$ cat config.mk
export PLATFORM = asap7
export DESIGN_NAME = scan_chain_loader
export DESIGN_NICKNAME = d
export VERILOG_FILES = /design/src/rtl/scan_chain_loader.sv
export SDC_FILE = /design/constraint.sdc
export NUM_CORES = 1
export LEC_CHECK = 0
export BUFFER_PORTS_ARGS = -buffer_cell BUFx2_ASAP7_75t_R
export CAP_MARGIN = 40
export CORE_ASPECT_RATIO = 1.4
export CORE_UTILIZATION = 35
export CORNER = TC
export CTS_CLUSTER_SIZE = 10
export DETAILED_ROUTE_END_ITERATION = 6
export PLACE_DENSITY = 0.66
export SYNTH_ARGS = -nofsm -noshare
export SYNTH_HDL_FRONTEND = slang
export SYNTH_SLANG_ARGS = --single-unit
$ cat constraint.sdc
# times in ps, capacitances in fF
create_clock -name CLK -period 470 [get_ports CLK]
set_input_delay 47 -clock CLK [delete_from_list [all_inputs] [get_ports CLK]]
set_output_delay 47 -clock CLK [all_outputs]
set_load 2 [all_outputs]
$ cat src/rtl/scan_chain_loader.sv
// scan_chain_loader: serialises a parallel word into the chip scan chain and captures its serial output.
// Outputs are registered from next-state values so chip-facing pins change cleanly on CLK edges.
module scan_chain_loader #(
    parameter int SCAN_LEN      = 64,
    parameter int CLK_DIV       = 4,
    parameter int UPDATE_CYCLES = 2
) (
    input  logic                CLK,
    input  logic                RSTN,
    input  logic                load_valid,
    output logic                load_ready,
    input  logic [SCAN_LEN-1:0] load_data,
    input  logic                scan_out,
    output logic                se,
    output logic                scanin,
    output logic                scanclk_out,
    output logic                update_clk,
    output logic                busy,
    output logic                scan_done,
    output logic [SCAN_LEN-1:0] readback_data
);
    localparam int PMAX = CLK_DIV > UPDATE_CYCLES ? CLK_DIV : UPDATE_CYCLES;
    localparam int PW   = $clog2(PMAX) + 1;
    localparam int BW   = $clog2(SCAN_LEN) + 1;
    typedef enum logic [2:0] {IDLE, SETUP, SHIFT_LO, SHIFT_HI, HOLD, UPDATE, DONE} state_t;
    state_t              state, state_n;
    logic [PW-1:0]       phase, phase_n;
    logic [BW-1:0]       bit_cnt, bit_cnt_n;
    logic [SCAN_LEN-1:0] shift_reg, shift_n, rb_n;
    logic                last_div, last_upd, drive_n;
    assign last_div = phase == PW'(CLK_DIV - 1);
    assign last_upd = phase == PW'(UPDATE_CYCLES - 1);
    assign drive_n  = state_n inside {SETUP, SHIFT_LO, SHIFT_HI};
    always_comb begin
        state_n   = state;
        phase_n   = phase + PW'(1);
        bit_cnt_n = bit_cnt;
        shift_n   = shift_reg;
        rb_n      = readback_data;
        case (state)
            IDLE: begin
                phase_n = '0;
                if (load_valid && load_ready) begin
                    state_n   = SETUP;
                    shift_n   = load_data;
                    bit_cnt_n = '0;
                end
            end
            SETUP: if (last_div) begin
                state_n = SHIFT_LO;
                phase_n = '0;
            end
            SHIFT_LO: if (last_div) begin
                state_n = SHIFT_HI;
                phase_n = '0;
                rb_n    = (readback_data << 1) | SCAN_LEN'(scan_out);
            end
            SHIFT_HI: if (last_div) begin
                state_n   = bit_cnt == BW'(SCAN_LEN - 1) ? HOLD : SHIFT_LO;
                phase_n   = '0;
                shift_n   = shift_reg << 1;
                bit_cnt_n = bit_cnt + BW'(1);
            end
            HOLD: if (last_div) begin
                state_n = UPDATE;
                phase_n = '0;
            end
            UPDATE: if (last_upd) begin
                state_n = DONE;
                phase_n = '0;
            end
            DONE: begin
                state_n = IDLE;
                phase_n = '0;
            end
            default: state_n = IDLE;
        endcase
    end
    // load_ready stays low on the first edge out of reset, so no word is accepted then
    always_ff @(posedge CLK) begin
        if (!RSTN) begin
            state         <= IDLE;
            phase         <= '0;
            bit_cnt       <= '0;
            shift_reg     <= '0;
            readback_data <= '0;
            load_ready    <= 1'b0;
            busy          <= 1'b0;
            se            <= 1'b0;
            scanin        <= 1'b0;
            scanclk_out   <= 1'b0;
            update_clk    <= 1'b0;
            scan_done     <= 1'b0;
        end else begin
            state         <= state_n;
            phase         <= phase_n;
            bit_cnt       <= bit_cnt_n;
            shift_reg     <= shift_n;
            readback_data <= rb_n;
            load_ready    <= state_n == IDLE;
            busy          <= state_n != IDLE;
            se            <= drive_n;
            scanin        <= drive_n && shift_n[SCAN_LEN-1];
            scanclk_out   <= state_n == SHIFT_HI;
            update_clk    <= state_n == UPDATE;
            scan_done     <= state_n == DONE;
        end
    end
endmodule
==> results of run 1 <==
[power by group through the flow]
| stage | logic [uW] | registers (uW) | clock network (uW) |
|---|---|---|---|
| final | 59.5 | 392 | 354 |
| after global routing | 63.2 | 391 | 372 |
| after CTS | 58.8 | 392 | 360 |
| after detailed placement | 58.4 | 403 | 0 |
| after global placement | 57.6 | 403 | 0 |
| after floorplan | 45.7 | 403 | 0 |
[cells by family (layout without fill, tap and decap cells)]
| family | count (synthesis) | in the layout | synth area share |
|---|---|---|---|
| AOI/OAI and AO/OA | 213 | 213 | 0.2602 |
| xor gates and xnor gates | 2 | 2 | 0.003338 |
| buffers and inverters | 206 | 336 | 0.1222 |
| DFF | 148 | 148 | 0.4492 |
| and+or+nand+nor | 177 | 177 | 0.1651 |
[placed cells by master, fill, tap and decap left out]
| master | count |
|---|---|
| AND2x2 | 9 |
| AND3x1 | 69 |
| AND4x1 | 5 |
| AND4x2 | 1 |
| AND5x1 | 3 |
| AO21x1 | 3 |
| AO22x1 | 64 |
| AO31x2 | 1 |
| AO32x1 | 1 |
| AOI21x1 | 1 |
| BUFx10 | 17 |
| BUFx16f | 1 |
| BUFx2 | 149 |
| BUFx24 | 1 |
| BUFx3 | 6 |
| BUFx4 | 1 |
| BUFx4f | 6 |
| BUFx6f | 6 |
| DFFHQNx1 | 148 |
| INVx1 | 142 |
| INVx2 | 2 |
| INVx3 | 4 |
| INVx6 | 1 |
| NAND2x1 | 67 |
| NOR2x1 | 5 |
| OA211x2 | 67 |
| OA21x2 | 69 |
| OA31x2 | 2 |
| OAI21x1 | 5 |
| OR2x2 | 1 |
| OR3x1 | 8 |
| OR4x1 | 5 |
| OR5x1 | 4 |
| XOR2x2 | 2 |
[repair_timing]
action	4_1_cts	5_1_grt
hold buffers	2	9
gates resized for setup	0	0
hold endpoints to repair	2	9
[worst paths after layout]
kind	startpoint	endpoint	slack, ps	depth (start not counted)
worst max-delay path	phase[2]	readback_data[51]	124	6
worst min-delay path	load_data[43]	shift_reg[43]	6	3
worst min register to register	bit_cnt[5]	bit_cnt[5]	73	2
worst max register to register	phase[2]	readback_data[51]	124	6
[stage by stage]
step / hold WS [ps] / cell area, um^2
after floorplan: 66.40 / 96.08
after global placement: 72.97 / 106.3
after detailed placement: 74.16 / 106.6
after CTS: 1.905 / 111.9
after global routing: 0.05192 / 112.6
final: 5.657 / 112.6
[layer usage]
layer | wire, um | part of all wire
M2 | 787 | 0.43
M3 | 857 | 0.47
M4 | 149 | 0.081
M5 | 46 | 0.025
M6 | 0 | 0
M7 | 0 | 0
[area by class of cell]
class / instances / share of cell area
inverters: 144 / 0.05621
multi-input cells: 392 / 0.3659
repair buffers: 161 / 0.1111
clock buffers: 26 / 0.04248
flip-flops and latches: 148 / 0.3834
clock inverters: 5 / 0.003626
well taps: 144 / 0.03730
[worst reg2reg max path: cells and delay by family, from the launching register on]
family                 cells  stage delay, ps
AOI/OAI and AO/OA          1              30
buffers and inverters      2              77
DFF                        1              75
and+or+nand+nor            3             150
==> out/qor.txt, run 1 <==
Synth area leaders = DFFHQNx1, AO22x1, OA211x2
CP Max Fanout = 69
PwrDens = 7148 nW/um^2
Share of cells above drive strength 1 = 0.3950
Sw frac = 0.2191
Gr ovfl total = 0
Setup TNS = 0 ps
Outcome = finished, final reports clean
Worst Slack Setup Final = 124.3 ps
Inst Count DP = 978
Number of remaining DRC errors = 0
Area Growth Syn to Fin = 17.16%
Worst Path Arrival = 415 ps
Clock tree root driver cell = BUFx4
Synth cell types = 29
Setup violators final = 0
GR Layer Usage M4 = 0.03006
GRT busiest layer = M2
M2 Use GR = 0.1533
GRT M3 Usage = 0.1225
Final Skew = 6.706 ps
Row count = 72
Final Util = 0.4156
Total routed wirelength = 1.841 mm
Worst-Skew Late Latency = 85 ps
Leading area contributor after synthesis = DFFHQNx1
Pwr Total = 804.6 uW
Hold WC Path Type = in2reg
Largest net degree at the start of global routing = 70
Clock Path Buffers = 2
HPWL Detailed = 1.235 mm
Flop pwr share = 0.487
DIE AREA = 345.7 um^2
CP max stage cell = DFFHQNx1
Total via count in the routed design = 6573
Initial Utilization = 0.3548
Syn Std Cell Area = 96.08 um^2
Post-Syn Area per Cell = 0.1288 um^2
CTS buffer count = 17
CTS tree = built
Peak Freq = 2893 MHz
WP buf/inv = 2
Crit-path cells = INVx2, OR3x1, OR4x1, BUFx6f, NAND2x1, OA211x2
CP Launch Type = register
Vias in the first global route = 6270
YS warnings = 1
Post-synth top flop = DFFHQNx1
Non-Filler Instances = 1020
Clk slew on worst S/H paths = 16 ps
Worst Tran Pin Value = 164.2 ps
Slowest stage delay, CP = 75 ps
Post-synth top area share = 0.4492
P_leak = 0.1102 uW
Gpl congestion = 0.5395
First-pass GRT wire length = 3.007 mm
RSZ-0062 raised after global routing = false
Core ar. = 270.8 um^2
Final net count = 932
CP delay by family, top = simple AND/OR/NAND/NOR gates
Clock Sinks = 148
Die height = 21.60 um
Synth Register Bits = 148
Max-Cap Viols = 0
Internal power = 628.2 uW
Footprint of the multi-input gates = 41.19 um^2
Setup WS pre-CTS = 127.1 ps
Rel. slew slack = 0.4869
Routed length per instance = 1.805 um
DRT antenna net count = 0
Critical path type = reg2reg
Fin crit share = 0.7356
FF/Latch Area = 43.16 um^2
Clock Power Share = 0.439
Drt via density = 6.444
DRT iter0 DRCs = 141
Pre-Repair DR Iteration Count = 2
Comb pwr share = 0.074
Fill count = 1369
IO Pins = 139
Gr usage total = 0.06588
Switching power = 176.3 uW
N_diodes = 0
Fin crit period = 345.7 ps
Port bufs = 138
Syn Nets = 814
Ys async rst share = 0
Gate Count Post-Synth = 746
Count leader, synth = DFFHQNx1
Req. time, crit path = 540 ps
Final Max Tran Viols = 0
Register area share after synthesis = 0.4492
Worst Setup End Kind = register
Die Width = 16.00 um
Worst VDD drop = 2.506 mV
Setup Fix Bufs, Post-CTS = 0
Commonest cells in the netlist = DFFHQNx1, INVx1, AND3x1, OA21x2
H-tree levels = 4
Final Hold Viols = 0
(Power assumes the default switching activity.)
==> run 2: changes to the inputs <==
--- a/config.mk
+++ b/config.mk
@@ -12,7 +12,7 @@
 export CORNER = TC
 export CTS_CLUSTER_SIZE = 10
 export DETAILED_ROUTE_END_ITERATION = 6
-export PLACE_DENSITY = 0.66
+export PLACE_DENSITY = 0.68
 export SYNTH_ARGS = -nofsm -noshare
 export SYNTH_HDL_FRONTEND = slang
 export SYNTH_SLANG_ARGS = --single-unit
==> constraint.sdc (replaced) <==
# times in ps, capacitances in fF
create_clock -name CLK -period 290 [get_ports CLK]
set_input_delay 29 -clock CLK [delete_from_list [all_inputs] [get_ports CLK]]
set_output_delay 29 -clock CLK [all_outputs]
set_load 2 [all_outputs]
==> run 2 against run 1 <==
Effect of this change: clock skew down 1.6 ps; utilization grew 2.5 points; count of clock-buffer cells in the layout shrank 3; routed wire length grew 6.5%; sequential cell count unchanged.
==> out/qor.txt, run 2 (synthesized netlist as in run 1, its figures left out) <==
Outcome = finished, final reports clean
Number of remaining DRC errors = 0
Internal power = 1016 uW
Clock Power Share = 0.426
RSZ-0062 raised after global routing = false
Worst Setup EP = shift_reg[21]
Clock Path Buffers = 2
P_leak = 0.1196 uW
Final Hold Viols = 0
Routed length per instance = 1.771 um
Max-Cap Viols = 0
DRT antenna net count = 0
Worst Tran Pin Value = 94.46 ps
Critical path type = reg2reg
Most frequent cells in the layout = BUFx2, DFFHQNx1, INVx1
Total routed wirelength = 1.960 mm
Share of cells above drive strength 1 = 0.4528
Flop pwr share = 0.486
HPWL Detailed = 1.346 mm
Clk slew on worst S/H paths = 16 ps
Setup TNS = 0 ps
Sw frac = 0.2212
Clock Sinks = 148
Reg2reg path depth = 5
IO Pins = 139
Comb pwr share = 0.087
Largest net degree at the start of global routing = 45
Gpl congestion = 0.5571
Drt via density = 6.324
Rel. slew slack = 0.7048
Row count = 72
Core ar. = 270.8 um^2
Gr ovfl total = 0
FF-to-FF setup slack = 8 ps
Worst Setup End Kind = register
DRT iter0 DRCs = 101
Area Growth Syn to Fin = 24.20%
Fin crit period = 282.2 ps
Fill count = 1314
Initial Utilization = 0.3548
Reg-to-Reg End = shift_reg[21]
Gr usage total = 0.06908
Commonest non-fill, non-tap cell in the layout = BUFx2
Peak Freq = 3544 MHz
Vias in the first global route = 6680
Final net count = 1021
Pre-Repair DR Iteration Count = 3
Die Width = 16.00 um
Hold WC Path Type = in2reg
Worst VDD drop = 3.836 mV
First-pass GRT wire length = 3.124 mm
PwrDens = 10940 nW/um^2
N_diodes = 0
Port bufs = 138
Final Util = 0.4406
Setup violators final = 0
CTS tree = built
Worst-Skew Late Latency = 84 ps
Switching power = 288.7 uW
RR Startpoint = phase[1]
CTS buffer count = 17
CP Launch Point = phase[1]
Clock tree root driver cell = BUFx4
CP Launch Type = register
Worst Path Arrival = 359 ps
Final Skew = 5.129 ps
Req. time, crit path = 367 ps
Fin crit share = 0.9730
H-tree levels = 4
Setup Fix Bufs, Post-CTS = 0
CP Max Fanout = 29
DIE AREA = 345.7 um^2
Final Max Tran Viols = 0
Die height = 21.60 um
Total via count in the routed design = 7001
-- run 2: stage by stage --
| stage | area [um^2] | setup slack (ps) | hold WS [ps] | std cells | power, uW |
|---|---|---|---|---|---|
| finish | 119.3 | 7.821 | 5.821 | 1107 | 1305 |
| global route | 119.3 | 0.2678 | 0.02505 | 1107 | 1340 |
| floorplan | 96.08 | 13.45 | 48.40 | 746 | 726.7 |
| detailed placement | 108.7 | 4.649 | 65.04 | 1001 | 750.6 |
| CTS | 118.6 | 5.765 | 0.8650 | 1097 | 1313 |
| global placement | 108.7 | 8.110 | 64.98 | 1001 | 750.3 |
-- run 2: worst min path at each step --
stage | start | endpoint | slack [ps] | cells after the start
floorplan | scan_out | readback_data[0] | 48 | 1
global placement | scan_out | readback_data[0] | 65 | 2
detailed placement | scan_out | readback_data[0] | 65 | 2
CTS | load_data[37] | shift_reg[37] | 0.9 | 4
global route | load_data[23] | shift_reg[23] | 0.03 | 4
finish | load_data[56] | shift_reg[56] | 6 | 4
-- run 2: final cells by class --
class	count	area (um^2)	area share
sequential	148	43.17	0.3618
multi-input combinational	392	41.20	0.3453
timing repair buffer	250	19.45	0.1630
inverter	144	6.342	0.05315
clock buffer	23	4.476	0.03751
tap	144	4.199	0.03519
clock inverter	6	0.4957	0.004154
-- run 2: critical path, stage by stage (launching register included) --
cell,delay (ps)
DFFHQNx2,75
OR3x1,39
OR4x2,64
BUFx6f,35
AND3x1,28
OA21x2,24
-- run 2: what timing repair did --
item                       in CTS  in global routing
hold endpoints to repair       66                 10
hold buffers                   67                 10
gates resized for setup         0                  3
setup endpoints to repair       0                 25
-- run 2: power groups by stage --
stage	logic (uW)	registers [uW]	clock network [uW]
finish	114	635	556
global route	121	634	586
CTS	112	634	566
detailed placement	97.0	654	0
global placement	96.7	654	0
floorplan	74.0	653	0
-- run 2: routing by layer --
| metal | GRT usage | up-vias | routed length (um) |
|---|---|---|---|
| M1 | - | 2923 | - |
| M2 | 0.1500 | 3681 | 786 |
| M3 | 0.1412 | 316 | 961 |
| M4 | 0.02120 | 81 | 136 |
| M5 | 0.02394 | 0 | 75 |
| M6 | 0 | 0 | 0 |
| M7 | 0 | - | 0 |
==> run 3: changes to the inputs <==
--- a/config.mk
+++ b/config.mk
@@ -5,11 +5,13 @@
 export SDC_FILE = /design/constraint.sdc
 export NUM_CORES = 1
 export LEC_CHECK = 0
+export ABC_AREA = 1
 export BUFFER_PORTS_ARGS = -buffer_cell BUFx2_ASAP7_75t_R
 export CAP_MARGIN = 40
 export CORE_ASPECT_RATIO = 1.4
 export CORE_UTILIZATION = 35
 export CORNER = TC
+export CTS_CLUSTER_DIAMETER = 5
 export CTS_CLUSTER_SIZE = 10
 export DETAILED_ROUTE_END_ITERATION = 6
 export PLACE_DENSITY = 0.68
==> run 3 against run 2 <==
Effect of this change: non-clock buffer count rose by 111; area after synthesis up 4.3%; global-route usage rose by 0.36 points; sequential power hardly changed; combinational power is 63% higher; routed wire length grew 4.3%; die area up 3.8%; critical endpoint is now shift_reg[46]; largest cell class is now multi-input combinational cells.
==> out/qor.txt, run 3 <==
CP max stage cell = DFFHQNx1
Reg2reg path depth = 8
Gate Count Post-Synth = 772
CP Max Fanout = 43
Initial Utilization = 0.3566
Final net count = 1166
Commonest cells in the netlist = INVx1, DFFHQNx1, OA21x2
Comb pwr share = 0.132
Clock Path Buffers = 2
Largest net degree at the start of global routing = 71
Leading area contributor after synthesis = DFFHQNx1
Core ar. = 281.0 um^2
Clock tree root driver cell = BUFx4
Most Frequent Cell on Critical Path = NAND2x2
CP delay by family, top = buffers and inverters
WP buf/inv = 3
Gr ovfl total = 0
Gpl congestion = 0.5254
IO Pins = 139
Final Max Tran Viols = 0
Post-synth top area share = 0.4307
Register area share after synthesis = 0.4307
N_diodes = 0
Drt via density = 5.896
Post-Syn Area per Cell = 0.1298 um^2
DIE AREA = 358.9 um^2
Die Width = 16.30 um
Syn Std Cell Area = 100.2 um^2
Gr usage total = 0.07272
Post-synth top flop = DFFHQNx1
CP Launch Type = register
Outcome = finished, final reports clean
Critical path type = reg2reg
Ys async rst share = 0
Die height = 22.02 um
Rel. slew slack = 0.6636
Synth area leaders = DFFHQNx1, OA21x2, AOI22x1
Worst-Skew Late Latency = 87 ps
RSZ-0062 raised after global routing = false
Internal power = 1068 uW
Clock Power Share = 0.415
Req. time, crit path = 366 ps
Worst Tran Pin Value = 107.6 ps
Clock Sinks = 148
Setup violators final = 0
P_leak = 0.1321 uW
CTS buffer count = 17
Number of remaining DRC errors = 0
Peak Freq = 3571 MHz
Final Skew = 6.701 ps
PwrDens = 10590 nW/um^2
Total routed wirelength = 2.045 mm
H-tree levels = 4
Sw frac = 0.2400
Crit-path cells = NAND2x2, NOR2x2, NAND2x2, INVx3, BUFx6f, AOI22x1, BUFx2, AOI21x1
Max-Cap Viols = 0
Setup TNS = 0 ps
Fin crit share = 0.9657
Total via count in the routed design = 7406
Routed length per instance = 1.628 um
DRT iter0 DRCs = 94
First-pass GRT wire length = 3.385 mm
Flop pwr share = 0.453
CTS tree = built
Synth cell types = 25
Critical path depth in cells = 8
DRT antenna net count = 0
Vias in the first global route = 7414
Most frequent cells in the layout = BUFx2, INVx1, DFFHQNx1
Fill count = 1413
Slowest stage delay, CP = 69 ps
Pre-Repair DR Iteration Count = 3
Commonest non-fill, non-tap cell in the layout = BUFx2
Hold Path Depth = 3
HPWL Detailed = 1.375 mm
Row count = 73
Final Hold Viols = 0
Worst VDD drop = 4.366 mV
Area Growth Syn to Fin = 32.45%
Port bufs = 138
Hold WC Path Type = in2reg
Worst Path Arrival = 357 ps
Fin crit period = 280.1 ps
Syn Nets = 840
Share of cells above drive strength 1 = 0.4928
YS warnings = 1
Pwr Total = 1405 uW
Synth Register Bits = 148
Clk slew on worst S/H paths = 16 ps
Worst Setup End Kind = register
Count leader, synth = INVx1
Switching power = 337.3 uW
-- run 3: cell type report --
cell class	instances	area, um^2	share of cell area
Clock inverter	5	0.3937	0.002966
Clock buffer	26	4.870	0.03669
Tap cell	146	4.257	0.03208
Inverter	156	6.940	0.05229
Multi-Input combinational cell	414	45.37	0.3419
Timing Repair Buffer	361	27.73	0.2089
Sequential cell	148	43.16	0.3252
-- run 3: layer usage --
metal,wire length [um],track usage,up-vias
M6,0,0,0
M3,1090,0.1559,269
M1,-,-,3130
M5,109,0.03099,0
M4,109,0.02186,103
M7,0,0,-
M2,735,0.1444,3904
-- run 3: per-stage QoR --
stage                 util  setup slack (ps)  cell area [um^2]  instances  hold WS [ps]
floorplan                -             24.86             100.2        772         35.33
global route        0.4723            0.2971             132.7       1256         3.484
global placement    0.4040             22.65             113.5       1034         53.48
finish              0.4723             9.938             132.7       1256         6.969
CTS                 0.4720             11.93             132.6       1255         4.994
detailed placement  0.4040             21.21             113.5       1034         53.94
-- run 3: worst reg2reg max path: stages (launching register included) --
cell and delay (ps):
DFFHQNx1 69, NAND2x2 30, NOR2x2 20, NAND2x2 17
INVx3 14, BUFx6f 41, AOI22x1 47, BUFx2 25
AOI21x1 9
-- run 3: worst paths after layout --
kind	to	from	slack, ps
max	shift_reg[46]	state[0]	10
min	shift_reg[2]	RSTN	7
max reg2reg	shift_reg[46]	state[0]	10
min reg2reg	bit_cnt[5]	bit_cnt[5]	54
-- run 3: cells by family (layout without fill, tap and decap cells) --
logic type / Yosys count / in the layout / synth area share
AOI/OAI and AO/OA: 277 / 277 / 0.3198
xor gates and xnor gates: 1 / 1 / 0.001600
buffers and inverters: 210 / 548 / 0.1165
DFF: 148 / 148 / 0.4307
and+or+nand+nor: 136 / 136 / 0.1314
-- run 3: repair_timing --
action	4_1_cts	5_1_grt
resized for setup	0	0
setup buffers	0	1
setup endpoints to repair	0	19
hold buffers	190	0
endpoints found under the hold margin	66	0
-- run 3: power by group through the flow --
stage | combinational (uW) | clock, uW | sequential [uW]
final | 186 | 583 | 636
after global routing | 196 | 611 | 636
after CTS | 185 | 592 | 636
after detailed placement | 144 | 0 | 656
after global placement | 143 | 0 | 656
after floorplan | 117 | 0 | 655
